==> src/rtl/updown_counter.sv <==
// updown_counter: up/down counter with wrap or saturate boundary handling and a one-cycle ovf pulse.
// Define UPDOWN_COUNTER_PRESCALE_EN to gate steps with a PRESCALE_DIV tick prescaler.
module updown_counter #(
   parameter int WIDTH        = 8,
   parameter int WRAP         = 1,
   parameter int PRESCALE_DIV = 4
) (
   input  logic             clk,
   input  logic             reset,
   input  logic             load,
   input  logic [WIDTH-1:0] data,
   input  logic             en,
   input  logic             up,
   output logic [WIDTH-1:0] count,
   output logic             tc,
   output logic             ovf
);
   if (WIDTH < 2 || WIDTH > 32) begin : g_bad_width
      $error("updown_counter: WIDTH out of range");
   end
   if (PRESCALE_DIV < 2 || PRESCALE_DIV > 256) begin : g_bad_div
      $error("updown_counter: PRESCALE_DIV out of range");
   end
   logic tick;
`ifdef UPDOWN_COUNTER_PRESCALE_EN
   localparam int PW = $clog2(PRESCALE_DIV);
   logic [PW-1:0] pre;
   assign tick = (pre == PW'(PRESCALE_DIV - 1));
   // prescaler only runs on enabled, non-load edges so en=0 freezes the period
   always_ff @(posedge clk or posedge reset)
      if (reset) pre <= '0;
      else if (load) pre <= '0;
      else if (en) pre <= tick ? '0 : pre + PW'(1);
`else
   assign tick = 1'b1;
`endif
   logic [WIDTH-1:0] next_val;
   assign tc       = up ? (count == '1) : (count == '0);
   assign next_val = up ? count + WIDTH'(1) : count - WIDTH'(1);
   // tc doubles as "this step crosses the boundary"
   always_ff @(posedge clk or posedge reset)
      if (reset) begin
         count <= '0;
         ovf   <= 1'b0;
      end else if (load) begin
         count <= data;
         ovf   <= 1'b0;
      end else if (en && tick) begin
         count <= (tc && WRAP == 0) ? count : next_val;
         ovf   <= tc;
      end else begin
         ovf   <= 1'b0;
      end
endmodule

==> config.mk <==
export PLATFORM = ihp-sg13g2
export DESIGN_NAME = updown_counter
export DESIGN_NICKNAME = d
export VERILOG_FILES = /design/src/rtl/updown_counter.sv
export SDC_FILE = /design/constraint.sdc
export NUM_CORES = 1
export LEC_CHECK = 0
export ABC_AREA = 1
export BUFFER_PORTS_ARGS = -buffer_cell sg13g2_buf_4
export CORE_MARGIN = 35
export CORE_UTILIZATION = 25
export CTS_CLUSTER_DIAMETER = 120
export DETAILED_ROUTE_END_ITERATION = 8
export PLACE_DENSITY = 0.48
export SYNTH_ARGS = -nofsm -noshare
export SYNTH_HDL_FRONTEND = slang
export SYNTH_SLANG_ARGS = --single-unit
==> constraint.sdc <==
create_clock -name clk -period 2 [get_ports clk]
set_clock_uncertainty 0.05 [all_clocks]
set_input_delay 0.3 -clock clk [delete_from_list [all_inputs] [get_ports clk]]
set_output_delay 0.3 -clock clk [all_outputs]
set_load 0.05 [all_outputs]
After elaboration in Yosys (flattened, before gate mapping)
Index checks and enable logic that the tools add are counted.
{"block": "word_totals", "output_inout_bits": 10, "register_bits": 9, "word_cells": 13, "inputBits": 13}
{"block": "op_classes", "eq_ne": 1, "addsub": 2, "reduce_logical": 2, "mux": 6}
{"operator": "8-bit 2-to-1 mux", "count": 3}
{"operator": "8-bit by 1-bit adder with 8-bit output, second input constant", "count": 1}
{"operator": "8-bit == test, second input constant", "count": 1}
{"operator": "8-bit zero test", "count": 1}
{"operator": "8-bit by 1-bit subtractor with 8-bit output, second input constant", "count": 1}
{"operator": "1-bit 2-to-1 mux", "count": 3}
{"operator": "2-bit nonzero test", "count": 1}

Longest topological paths before layout
Gate-level depths: netlist (run 1).
{"block": "logic_depth", "word_depth": 4, "mapped_depth": 10, "depth_no_buf": 9}

Least setup slack after synthesis (run 1)
No wires, ideal clock.
{"block": "synth_path", "kind": "reg-to-output", "from": "reg count[1]", "to": "out tc", "n_path_buf": 0, "slack_ns": 0.735, "required_ns": 1.650, "stages_incl_launch_ff": 5, "arrival_time_ns": 0.915, "cell_sequence": "dfrbpq_1 > nand3_1 > nor3_1 > nand3_1 > nand2_1"}
{"block": "synth_between", "elab_chain_cells": 2, "word_cells_on_any_way": 3, "cone_classes": "eq/ne: 1; mux: 1; reduce/logical: 1"}
{"item": "from (decl)", "line_no": "14", "rtl": "output logic [WIDTH-1:0] count,"}
{"item": "from (signal assigned)", "line_no": "46", "rtl": "count <= data;"}
{"item": "from (signal assigned)", "line_no": "49", "rtl": "count <= (tc && WRAP == 0) ? count : next_val;"}
{"item": "8-bit == test / 8-bit zero test (equally long branches)", "line_no": "38", "rtl": "assign tc = up ? (count == '1) : (count == '0);"}
{"item": "1-bit 2-to-1 mux (*)", "line_no": "38"}
{"item": "to (decl)", "line_no": "15", "rtl": "output logic tc,"}
Every way passes the cells marked *; elsewhere a longest branch is shown, timed or not.

Final worst setup path (run 1)
{"block": "layout_path", "from": "in up", "to": "out tc"}
{"block": "layout_between", "elab_chain_cells": 1}
{"item": "from (decl)", "line_no": "13", "rtl": "input logic up,"}
{"item": "1-bit 2-to-1 mux", "line_no": "38"}
Every way passes these cells.

==> summary.txt, run 1 <==
Outcome
  – Status: finished clean

Clock tree
  – Post-CTS setup buffer count: 0
  – CTS buffer count: 3
  – # H-tree levels: 1
  – Clock Path Buffers: 2
  – Clock Latency Late Sink: ~0.17 ns
  – Clock sinks: 9
  – CTS tree: done
  – Root buf cell: buf_4
  – Hold Buf Count CTS: 0
  – CTS resizes: 0
  – Reg clk slew, reported paths: 0.04 ns

STA
  – Final WS setup: 0.5406 ns
  – Slew of the pin with the lowest slew margin: 0.3724 ns
  – Fmax: 685.2 MHz
  – RSZ-0062 raised after global routing: no
  – Tmin final: 1.459 ns
  – Max-fanout violation count: 0
  – Sum Neg Setup Slack: 0 ns
  – Endpoints failing hold: 0
  – Rel. slew slack: 85.15%
  – Final Slew Violations: 0
  – Final setup viols: 0
  – Tcrit/Tclk final: 72.97%

Power
  – Flop pwr share: 50.7%
  – P_sw: 173.9 uW
  – Power share of the combinational group: around a third
  – Power per cell area: between 300 and 400 mW/mm2
  – Maximum vdd drop: 2.021 mV
  – Internal power: 406.6 uW
  – Clock share of power: roughly 17%
  – Net Sw Frac: 29.95%
  – Leakage: 207.0 nW

Final layout
  – Multi-input gate area: between 700 and 800 um2
  – Fraction of layout cells with a size suffix above 1: 23.33%
  – Most frequent cells in the layout: buf_4, nand2_1, xnor2_1
  – Area of all sequential standard cells: 440.9 um2
  – Fillcell total: 334
  – Area delta synth->final: 26.16%
  – Commonest non-fill, non-tap cell in the layout: buf_4
  – Diodes inserted: 0
  – Final nets: 134

Critical path
  – Worst path arrival time: approximately 1.1 ns
  – Worst-path cell chain: buf_4 > buf_1 > nand2_1 > nor3_1 > nand3_1 > nand2_1 > buf_4
  – Critical path required time: 1.65 ns
  – Crit start category: input pin
  – Endpoint type of the worst setup path: output pin
  – Worst Path Max Fanout: 8
  – Buf+Inv Stages, Crit Path: 3
  – Worst path max stage delay: 0.17 ns
  – Crit path kind: in -> out
  – Delay-heaviest family, CP: simple AND/OR/NAND/NOR gates
  – CP max-delay cell: buf_1

Route
  – DRC viols: 0
  – 1st-iter DRT viols: 35
  – Wire per inst: 26.34 um
  – DRT antenna net count: 0
  – Via count: about 660
  – Vias per inst: about 5.5
  – Final wirelength: 3161 um
  – Drt first pass iters: 4

GRT
  – GR Layer Usage Metal3: 4.472%
  – Gr busiest metal: Metal3
  – First-pass GRT wire length: around 4700 um
  – GR Util Metal4: 0%
  – Congestion Overflow GR: 0
  – Vias in the first global route: 714
  – Metal2 usage: 4.280%
  – Largest net degree at the start of global routing: 9
  – Antenna violations before repair: 0
  – GRT Total Usage: 2.200%

Run
  – Max-Cap Viols: 0

Synthesis
  – Yosys Warn Count: 1
  – Seq/Total Area, Yosys: between 30% and 40%
  – Mapped cell area: 0.001256 mm2
  – Netlist cell types: 19
  – Synth Net Count: 105
  – Yosys top cell area share: 35.12%
  – Yosys reg bits: 9
  – Synth area leaders: dfrbpq_1, xnor2_1, nand2_1, nand3_1, o21ai_1
  – Syn avg cell area: 13.65 um2
  – Cells after Synth: 92
  – Synth area leader: dfrbpq_1

Worst hold path
  – Worst hold path type: in -> reg

Placed design
  – Setup slack at placement: 0.5253 ns
  – IO buf count: 22
  – RD Place Congestion: 0.5073
  – Hpwl dp: between 2000 and 3000 um

Floorplan
  – Initial Utilization: roughly a quarter
  – DIE WIDTH: 140.9 um
  – I/O pin cnt: 23
  – Die Y: 140.9 um
  – Placeable Area: roughly 0.0048 mm2
  – Row Count: 18
  – N_taps: 0
  – Die ar.: 0.01984 mm2
synthesized netlist by cell type:
| master | count |
|---|---|
| nand2_1 | 19 |
| a22oi_1 | 6 |
| nand2b_1 | 2 |
| dfrbpq_1 | 9 |
| and2_1 | 1 |
| a21oi_1 | 4 |
| xnor2_1 | 10 |
| buf_16 | 1 |
| buf_8 | 1 |
| nor2b_1 | 3 |
| nand2_2 | 2 |
| nor2b_2 | 1 |
| xor2_1 | 1 |
| nand3_1 | 8 |
| inv_1 | 8 |
| nor2_1 | 4 |
| o21ai_1 | 8 |
| nand3b_1 | 1 |
| nor3_1 | 3 |
final cells by class:
cell class	count	area share (%)
multi-input cells	73	44.33
repair buffers	26	21.99
inverters	8	2.749
flip-flops and latches	9	27.84
clock buffers	3	2.749
clock inverters	1	0.3436
path summary, 6_finish.rpt:
check                               from  endpoint  cells after the start  slack (ns)
worst max register to register  count[1]  count[7]                      9        0.82
min in group asynchronous          reset  count[0]                      2        0.39
worst min-delay path             data[0]  count[0]                      3        0.27
max in group asynchronous          reset  count[3]                      3        1.29
worst max-delay path                  up        tc                      7        0.54
worst min register to register  count[0]  count[0]                      2        0.31
state kept, by name (all words and copies together) (netlist names):
name   cells
ovf        1
count      8
per-stage QoR:
stage / util (%) / hold WS, ns / cells / instance area, um2 / power [mW]
2_1_floorplan: - / 0.3809 / 92 / 1256 / 0.4217
3_3_place_gp: 31.97 / 0.2967 / 116 / 1535 / 0.4878
3_5_place_dp: 31.97 / 0.3041 / 116 / 1535 / 0.4866
4_1_cts: 32.99 / 0.2708 / 120 / 1584 / 0.5867
5_1_grt: 32.99 / 0.2770 / 120 / 1584 / 0.6100
6_report: 32.99 / 0.2737 / 120 / 1584 / 0.5807
per-layer routing:
layer	wire length, um	vias up
Metal1	-	373
Metal4	1	0
Metal3	1691	2
Metal2	1468	286
Metal5	0	-
cell families after synthesis:
logic type | after synthesis | share of synthesized area (%)
compound gates | 18 | 13.86
xor+xnor | 11 | 12.72
buf+inv | 10 | 8.961
flops | 9 | 35.12
simple gates | 44 | 29.34
worst register-to-register path, delay by kind of cell, from the launching register on:
kind          cells  stage delay [ns]
simple gates      8             0.56
xor+xnor          1             0.21
flops             1             0.27
power by group through the flow:
stage / logic (mW) / clock network [mW] / registers (mW)
3_5_place_dp: 0.189 / 0 / 0.298
4_1_cts: 0.190 / 0.101 / 0.295
3_3_place_gp: 0.189 / 0 / 0.298
6_report: 0.188 / 0.0981 / 0.295
2_1_floorplan: 0.0939 / 0 / 0.328
5_1_grt: 0.204 / 0.107 / 0.299
(Power assumes the default switching activity.)
==> run 2: changes to the inputs <==
Settings changed: PLACE_DENSITY 0.48 to 0.49.
Clock period 2 ns to 1.2 ns, I/O delays scaled along.
==> summary.txt, run 2 (same netlist as run 1, synthesis figures left out) <==
STA
  – Final WS setup: 0.04454 ns (was 0.5406 ns)
  – Endpoints failing hold: 0 (unchanged)
  – Rel. slew slack: 85.85% (was 85.15%)
  – Tcrit/Tclk final: 96.29%
  – Hold WS: 0.1545 ns (was 0.2737 ns)
  – Fmax: 865.5 MHz
  – Tmin final: around 1.2 ns
  – Final Slew Violations: 0 (unchanged)
  – Final setup viols: 0 (unchanged)
  – Max-fanout violation count: 0 (unchanged)
  – RSZ-0062 raised after global routing: yes (was no)
  – Slew of the pin with the lowest slew margin: 0.3548 ns (was 0.3724 ns)

Floorplan
  – I/O pin cnt: 23 (unchanged)
  – DIE WIDTH: 140.9 um (unchanged)
  – Die ar.: 0.01984 mm2 (unchanged)
  – Die Y: 140.9 um (unchanged)
  – Row Count: 18 (unchanged)
  – N_taps: 0 (unchanged)
  – Placeable Area: 0.004801 mm2 (unchanged)
  – Initial Utilization: 26.15% (unchanged)

GRT
  – First-pass GRT wire length: 5040 um (was 4716 um)
  – Congestion Overflow GR: 0 (unchanged)
  – GRT Total Usage: 2.390% (was 2.200%)
  – Largest net degree at the start of global routing: 9 (unchanged)
  – Vias in the first global route: 756 (was 714)
  – Antenna violations before repair: 0 (unchanged)

Route
  – Drt first pass iters: 4 (unchanged)
  – Final wirelength: 3370 um (was 3161 um)
  – 1st-iter DRT viols: 48 (was 35)
  – Vias per inst: 5.481 (was 5.508)
  – Wire per inst: 25.73 um (was 26.34 um)
  – DRC viols: 0 (unchanged)
  – Via count: 718 (was 661)
  – DRT antenna net count: 0 (unchanged)

Critical path
  – Endpoint type of the worst setup path: output pin (unchanged)
  – Delay-heaviest family, CP: simple AND/OR/NAND/NOR gates (unchanged)
  – Crit path kind: reg -> out (was in -> out)
  – Buf+Inv Stages, Crit Path: 1 (was 3)
  – Worst path max stage delay: 0.22 ns (was 0.17 ns)
  – CP max-delay cell: dfrbpq_2 (was buf_1)
  – Crit start category: flip-flop (was input pin)
  – Critical path required time: 0.97 ns (was 1.65 ns)
  – Worst path arrival time: 0.93 ns (was 1.11 ns)
  – Worst Path Max Fanout: 5 (was 8)
  – Worst-path cell chain: nor3_2 > nor2b_2 > nand3_1 > nand2_2 > buf_8 (was buf_4 > buf_1 > nand2_1 > nor3_1 > nand3_1 > nand2_1 > buf_4)

Clock tree
  – Root buf cell: buf_4 (unchanged)
  – CTS tree: done (unchanged)
  – Hold Buf Count CTS: 0 (unchanged)
  – Clock Latency Late Sink: 0.17 ns (about the same)
  – CTS buffer count: 3 (unchanged)
  – Clock Path Buffers: 2 (unchanged)
  – Reg clk slew, reported paths: 0.04 ns (about the same)
  – # H-tree levels: 1 (unchanged)
  – Clock sinks: 9 (unchanged)

Final layout
  – Final nets: 145 (was 134)
  – Top flop regs: count (8), ovf (1) (unchanged)
  – Final Util: 35.56% (was 32.99%)
  – Diodes inserted: 0 (unchanged)
  – Fraction of layout cells with a size suffix above 1: 29.77% (was 23.33%)
  – Area delta synth->final: 35.98% (was 26.16%)
  – Max reg flops: 8 (unchanged)
  – Commonest non-fill, non-tap cell in the layout: buf_4 (unchanged)
  – Most frequent cells in the layout: buf_4, nand2_1, buf_1 (was buf_4, nand2_1, xnor2_1)
  – Largest register by flop count: count (unchanged)

Power
  – Design Power: 1.003 mW (was 580.7 uW)
  – Power per cell area: 587.7 mW/mm2 (was 366.6 mW/mm2)
  – Power share of the combinational group: 34.1% (was 32.4%)
  – Clock share of power: 16.5% (was 16.9%)
  – Flop pwr share: 49.4% (was 50.7%)
  – P_sw: 301.0 uW (was 173.9 uW)
  – Net Sw Frac: 30.00% (was 29.95%)
  – Maximum vdd drop: 6.968 mV (was 2.021 mV)
  – Internal power: 702.3 uW (was 406.6 uW)
  – Leakage: 203.2 nW (was 207.0 nW)

Placed design
  – Hpwl dp: 2735 um (was 2649 um)
  – IO buf count: 22 (unchanged)
  – RD Place Congestion: 0.5053 (was 0.5073)
  – Setup slack at placement: 0.03586 ns (was 0.5253 ns)

Outcome
  – Status: finished clean (unchanged)

Run
  – Max-Cap Viols: 0 (unchanged)

Worst hold path
  – Worst hold path type: in -> reg (unchanged)
[run 2: cell types whose count changed in the layout (fill, tap and decap cells not counted)]
cell / before / now
buf_1: 4 / 14
nor3_1: 3 / 1
dfrbpq_2: 0 / 6
dfrbpq_1: 9 / 3
nand2_1: 19 / 18
nand2_2: 2 / 3
nor2b_2: 1 / 2
nor3_2: 0 / 2
buf_2: 0 / 1
buf_8: 0 / 1
buf_4: 25 / 24
nor2b_1: 3 / 2
[run 2: layout make-up]
class / count / area (um2)
fill: 324 / 3094
multi-input combinational: 73 / 723.9
sequential: 9 / 451.8
timing repair buffer: 37 / 439.1
clock buffer: 3 / 43.55
inverter: 8 / 43.55
clock inverter: 1 / 5.443
[run 2: worst register-to-register path, stage by stage (launching register included)]
cell and delay (ns):
dfrbpq_2 0.20, buf_1 0.13, xnor2_1 0.14, nand2_2 0.09, nor2_1 0.07, nand2_1 0.07
nand2_1 0.05, nand2_1 0.05, nand2_1 0.04, nand3_1 0.07, nand2_1 0.04
[run 2: metal layers]
| metal | GRT usage, % | share of wire (%) | wire length [um] |
|---|---|---|---|
| Metal2 | 4.979 | 48 | 1629 |
| Metal3 | 4.596 | 50 | 1700 |
| Metal4 | 0 | 1.2 | 40 |
| Metal5 | 0 | 0 | 0 |
[run 2: path summary, 6_finish.rpt]
check / startpoint / endpoint / slack, ns / cells after the start
min in group asynchronous: reset / count[2] / 0.27 / 2
setup reg to reg: count[3] / count[7] / 0.08 / 10
setup / recovery: count[4] / tc / 0.04 / 5
max in group asynchronous: reset / ovf / 0.60 / 3
hold reg to reg: count[1] / count[1] / 0.33 / 2
hold / removal: data[1] / count[1] / 0.15 / 3
[run 2: power by group through the flow]
stage | logic, mW | registers, mW | clock network [mW]
final | 0.342 | 0.495 | 0.166
after global routing | 0.375 | 0.500 | 0.181
after CTS | 0.335 | 0.500 | 0.170
after global placement | 0.330 | 0.494 | 0
after floorplan | 0.157 | 0.546 | 0
after detailed placement | 0.329 | 0.493 | 0
[run 2: what timing repair did]
action,4_1_cts,5_1_grt
pin swaps,0,1
gates resized for setup,8,3
setup endpoints to repair,1,3
setup buffers,1,4
hold endpoints to repair,0,0
[run 2: metrics by stage]
stage	cell area, um2	instances	TNS [ns]
detailed placement	1580	122	0
global route	1707	131	-0.01975
CTS	1664	127	0
finish	1707	131	0
global placement	1580	122	0
floorplan	1256	92	0
==> run 3: changes to the inputs <==
Settings changed: CELL_PAD_IN_SITES_DETAIL_PLACEMENT set to 1, CELL_PAD_IN_SITES_GLOBAL_PLACEMENT set to 2, PLACE_DENSITY 0.49 to 0.72.
==> summary.txt, run 3 (same netlist as run 1, synthesis figures left out) <==
Run
  – Max-Cap Viols: 0 (unchanged)

Clock tree
  – Clock sinks: 9 (unchanged)
  – CTS buffer count: 3 (unchanged)
  – Reg clk slew, reported paths: 0.04 ns (about the same)
  – Root buf cell: buf_4 (unchanged)
  – Clock Path Buffers: 2 (unchanged)
  – # H-tree levels: 1 (unchanged)
  – Hold Buf Count CTS: 0 (unchanged)
  – Clock Latency Late Sink: 0.17 ns (about the same)
  – CTS tree: done (unchanged)

STA
  – Final WS setup: 0.04108 ns (was 0.04454 ns)
  – Endpoints failing hold: 0 (unchanged)
  – Final Slew Violations: 0 (unchanged)
  – Fmax: 862.9 MHz (was 865.5 MHz)
  – Tmin final: 1.159 ns (was 1.155 ns)
  – Hold WS: 0.1653 ns (was 0.1545 ns)
  – RSZ-0062 raised after global routing: yes (unchanged)
  – Rel. slew slack: 85.68% (was 85.85%)
  – Max-fanout violation count: 0 (unchanged)
  – Final setup viols: 0 (unchanged)
  – Slew of the pin with the lowest slew margin: 0.3591 ns (was 0.3548 ns)
  – Tcrit/Tclk final: 96.58% (was 96.29%)

Floorplan
  – Placeable Area: 0.004801 mm2 (unchanged)
  – Die Y: 140.9 um (unchanged)
  – Initial Utilization: 26.15% (unchanged)
  – DIE WIDTH: 140.9 um (unchanged)
  – N_taps: 0 (unchanged)
  – I/O pin cnt: 23 (unchanged)
  – Row Count: 18 (unchanged)
  – Die ar.: 0.01984 mm2 (unchanged)

Power
  – Clock share of power: 15.8% (was 16.5%)
  – Maximum vdd drop: 9.475 mV (was 6.968 mV)
  – Leakage: 182.7 nW (was 203.2 nW)
  – Internal power: 722.0 uW (was 702.3 uW)
  – Power per cell area: 573.0 mW/mm2 (was 587.7 mW/mm2)
  – P_sw: 313.3 uW (was 301.0 uW)
  – Flop pwr share: 47.2% (was 49.4%)
  – Design Power: 1.035 mW (was 1.003 mW)
  – Net Sw Frac: 30.25% (was 30.00%)
  – Power share of the combinational group: 36.9% (was 34.1%)

Critical path
  – R2r worst-path depth: 8 (was 10)
  – Crit path kind: reg -> out (unchanged)
  – Crit start category: flip-flop (unchanged)
  – Worst path arrival time: 0.93 ns (about the same)
  – Worst-path cell chain: nor3_2 > nor2b_2 > nand3_1 > nand2_2 > buf_8 (unchanged)
  – CP max-delay cell: dfrbpq_2 (unchanged)
  – R2R Setup Slk: 0.06 ns (was 0.08 ns)
  – Endpoint type of the worst setup path: output pin (unchanged)
  – Buf+Inv Stages, Crit Path: 1 (unchanged)
  – Worst r2r src: count[5] (was count[3])
  – Worst Path Max Fanout: 5 (unchanged)
  – FF-to-FF End: ovf (was count[7])
  – Worst path max stage delay: 0.22 ns (about the same)
  – Delay-heaviest family, CP: simple AND/OR/NAND/NOR gates (unchanged)
  – Critical path required time: 0.97 ns (about the same)

GRT
  – Congestion Overflow GR: 0 (unchanged)
  – Vias in the first global route: 791 (was 756)
  – First-pass GRT wire length: 5378 um (was 5040 um)
  – Largest net degree at the start of global routing: 9 (unchanged)
  – GRT Total Usage: 2.450% (was 2.390%)
  – Antenna violations before repair: 0 (unchanged)

Final layout
  – Area delta synth->final: 43.93% (was 35.98%)
  – Final nets: 154 (was 145)
  – Final Instance Area: 0.001807 mm2 (was 0.001707 mm2)
  – Most frequent cells in the layout: buf_4, buf_1, nand2_1 (was buf_4, nand2_1, buf_1)
  – Commonest non-fill, non-tap cell in the layout: buf_4 (unchanged)
  – Diodes inserted: 0 (unchanged)
  – Largest register by flop count: count (unchanged)
  – Final Util: 37.64% (was 35.56%)
  – Fraction of layout cells with a size suffix above 1: 31.43% (was 29.77%)
  – Max reg flops: 8 (unchanged)
  – Top flop regs: count (8), ovf (1) (unchanged)

Route
  – Final wirelength: 3750 um (was 3370 um)
  – DRC viols: 0 (unchanged)
  – Wire per inst: 26.79 um (was 25.73 um)
  – Vias per inst: 5.307 (was 5.481)
  – Drt first pass iters: 2 (was 4)
  – DRT antenna net count: 0 (unchanged)
  – 1st-iter DRT viols: 35 (was 48)
  – Via count: 743 (was 718)

Placed design
  – Placed Area: 0.001602 mm2 (was 0.001580 mm2)
  – IO buf count: 22 (unchanged)
  – Setup slack at placement: 0.03028 ns (was 0.03586 ns)
  – RD Place Congestion: 0.5063 (was 0.5053)
  – Hpwl dp: 2984 um (was 2735 um)

Outcome
  – Status: finished clean (unchanged)

Worst hold path
  – Worst hold path type: in -> async (was in -> reg)
[run 3: cell types whose count changed in the layout (fill, tap and decap cells not counted)]
| cell | previous run | this run |
|---|---|---|
| a21oi_1 | 4 | 3 |
| a21oi_2 | 0 | 1 |
| buf_1 | 14 | 21 |
| buf_4 | 24 | 25 |
| buf_8 | 1 | 2 |
| dfrbpq_1 | 3 | 2 |
| dfrbpq_2 | 6 | 7 |
| nand2_1 | 18 | 17 |
| nand2_2 | 3 | 4 |
[run 3: how the worst max path moves through the flow]
stage	to	startpoint	cells after the start	slack (ns)
2_1_floorplan	count[7]	count[1]	9	0.009
3_3_place_gp	count[6]	up	10	0.05
3_5_place_dp	count[7]	up	11	0.03
4_1_cts	tc	count[3]	5	0.002
5_1_grt	tc	count[2]	5	-0.02
6_report	tc	count[5]	5	0.04
[run 3: layout make-up]
class                   instances  area (um2)
fillers                       374        2994
multi-input cells              73       733.0
clock buffers                   3       43.55
repair buffers                 46       528.0
clock inverters                 1       5.443
flip-flops and latches          9       453.6
inverters                       8       43.55
[run 3: routing by layer]
metal	routed length, um	global-route usage (%)	up-vias	part of all wire, %
Metal1	-	-	413	-
Metal4	17	0	0	0.45
Metal2	1886	5.024	326	50
Metal5	0	0	-	0
Metal3	1846	4.775	4	49
[run 3: through the flow]
stage / instances / TNS (ns)
floorplan: 92 / 0
global placement: 123 / 0
detailed placement: 123 / 0
CTS: 132 / 0
global route: 140 / -0.02010
finish: 140 / 0
[run 3: power by group through the flow]
stage	sequential, mW	clock (mW)	combinational (mW)
global route	0.493	0.175	0.418
finish	0.489	0.164	0.383
global placement	0.490	0	0.347
CTS	0.495	0.163	0.355
floorplan	0.546	0	0.157
detailed placement	0.490	0	0.348
[run 3: what timing repair did]
| action | 4_1_cts | 5_1_grt |
|---|---|---|
| endpoints found under the setup margin | 1 | 4 |
| pin swaps | 0 | 4 |
| resized for setup | 8 | 7 |
| setup buffers | 5 | 9 |
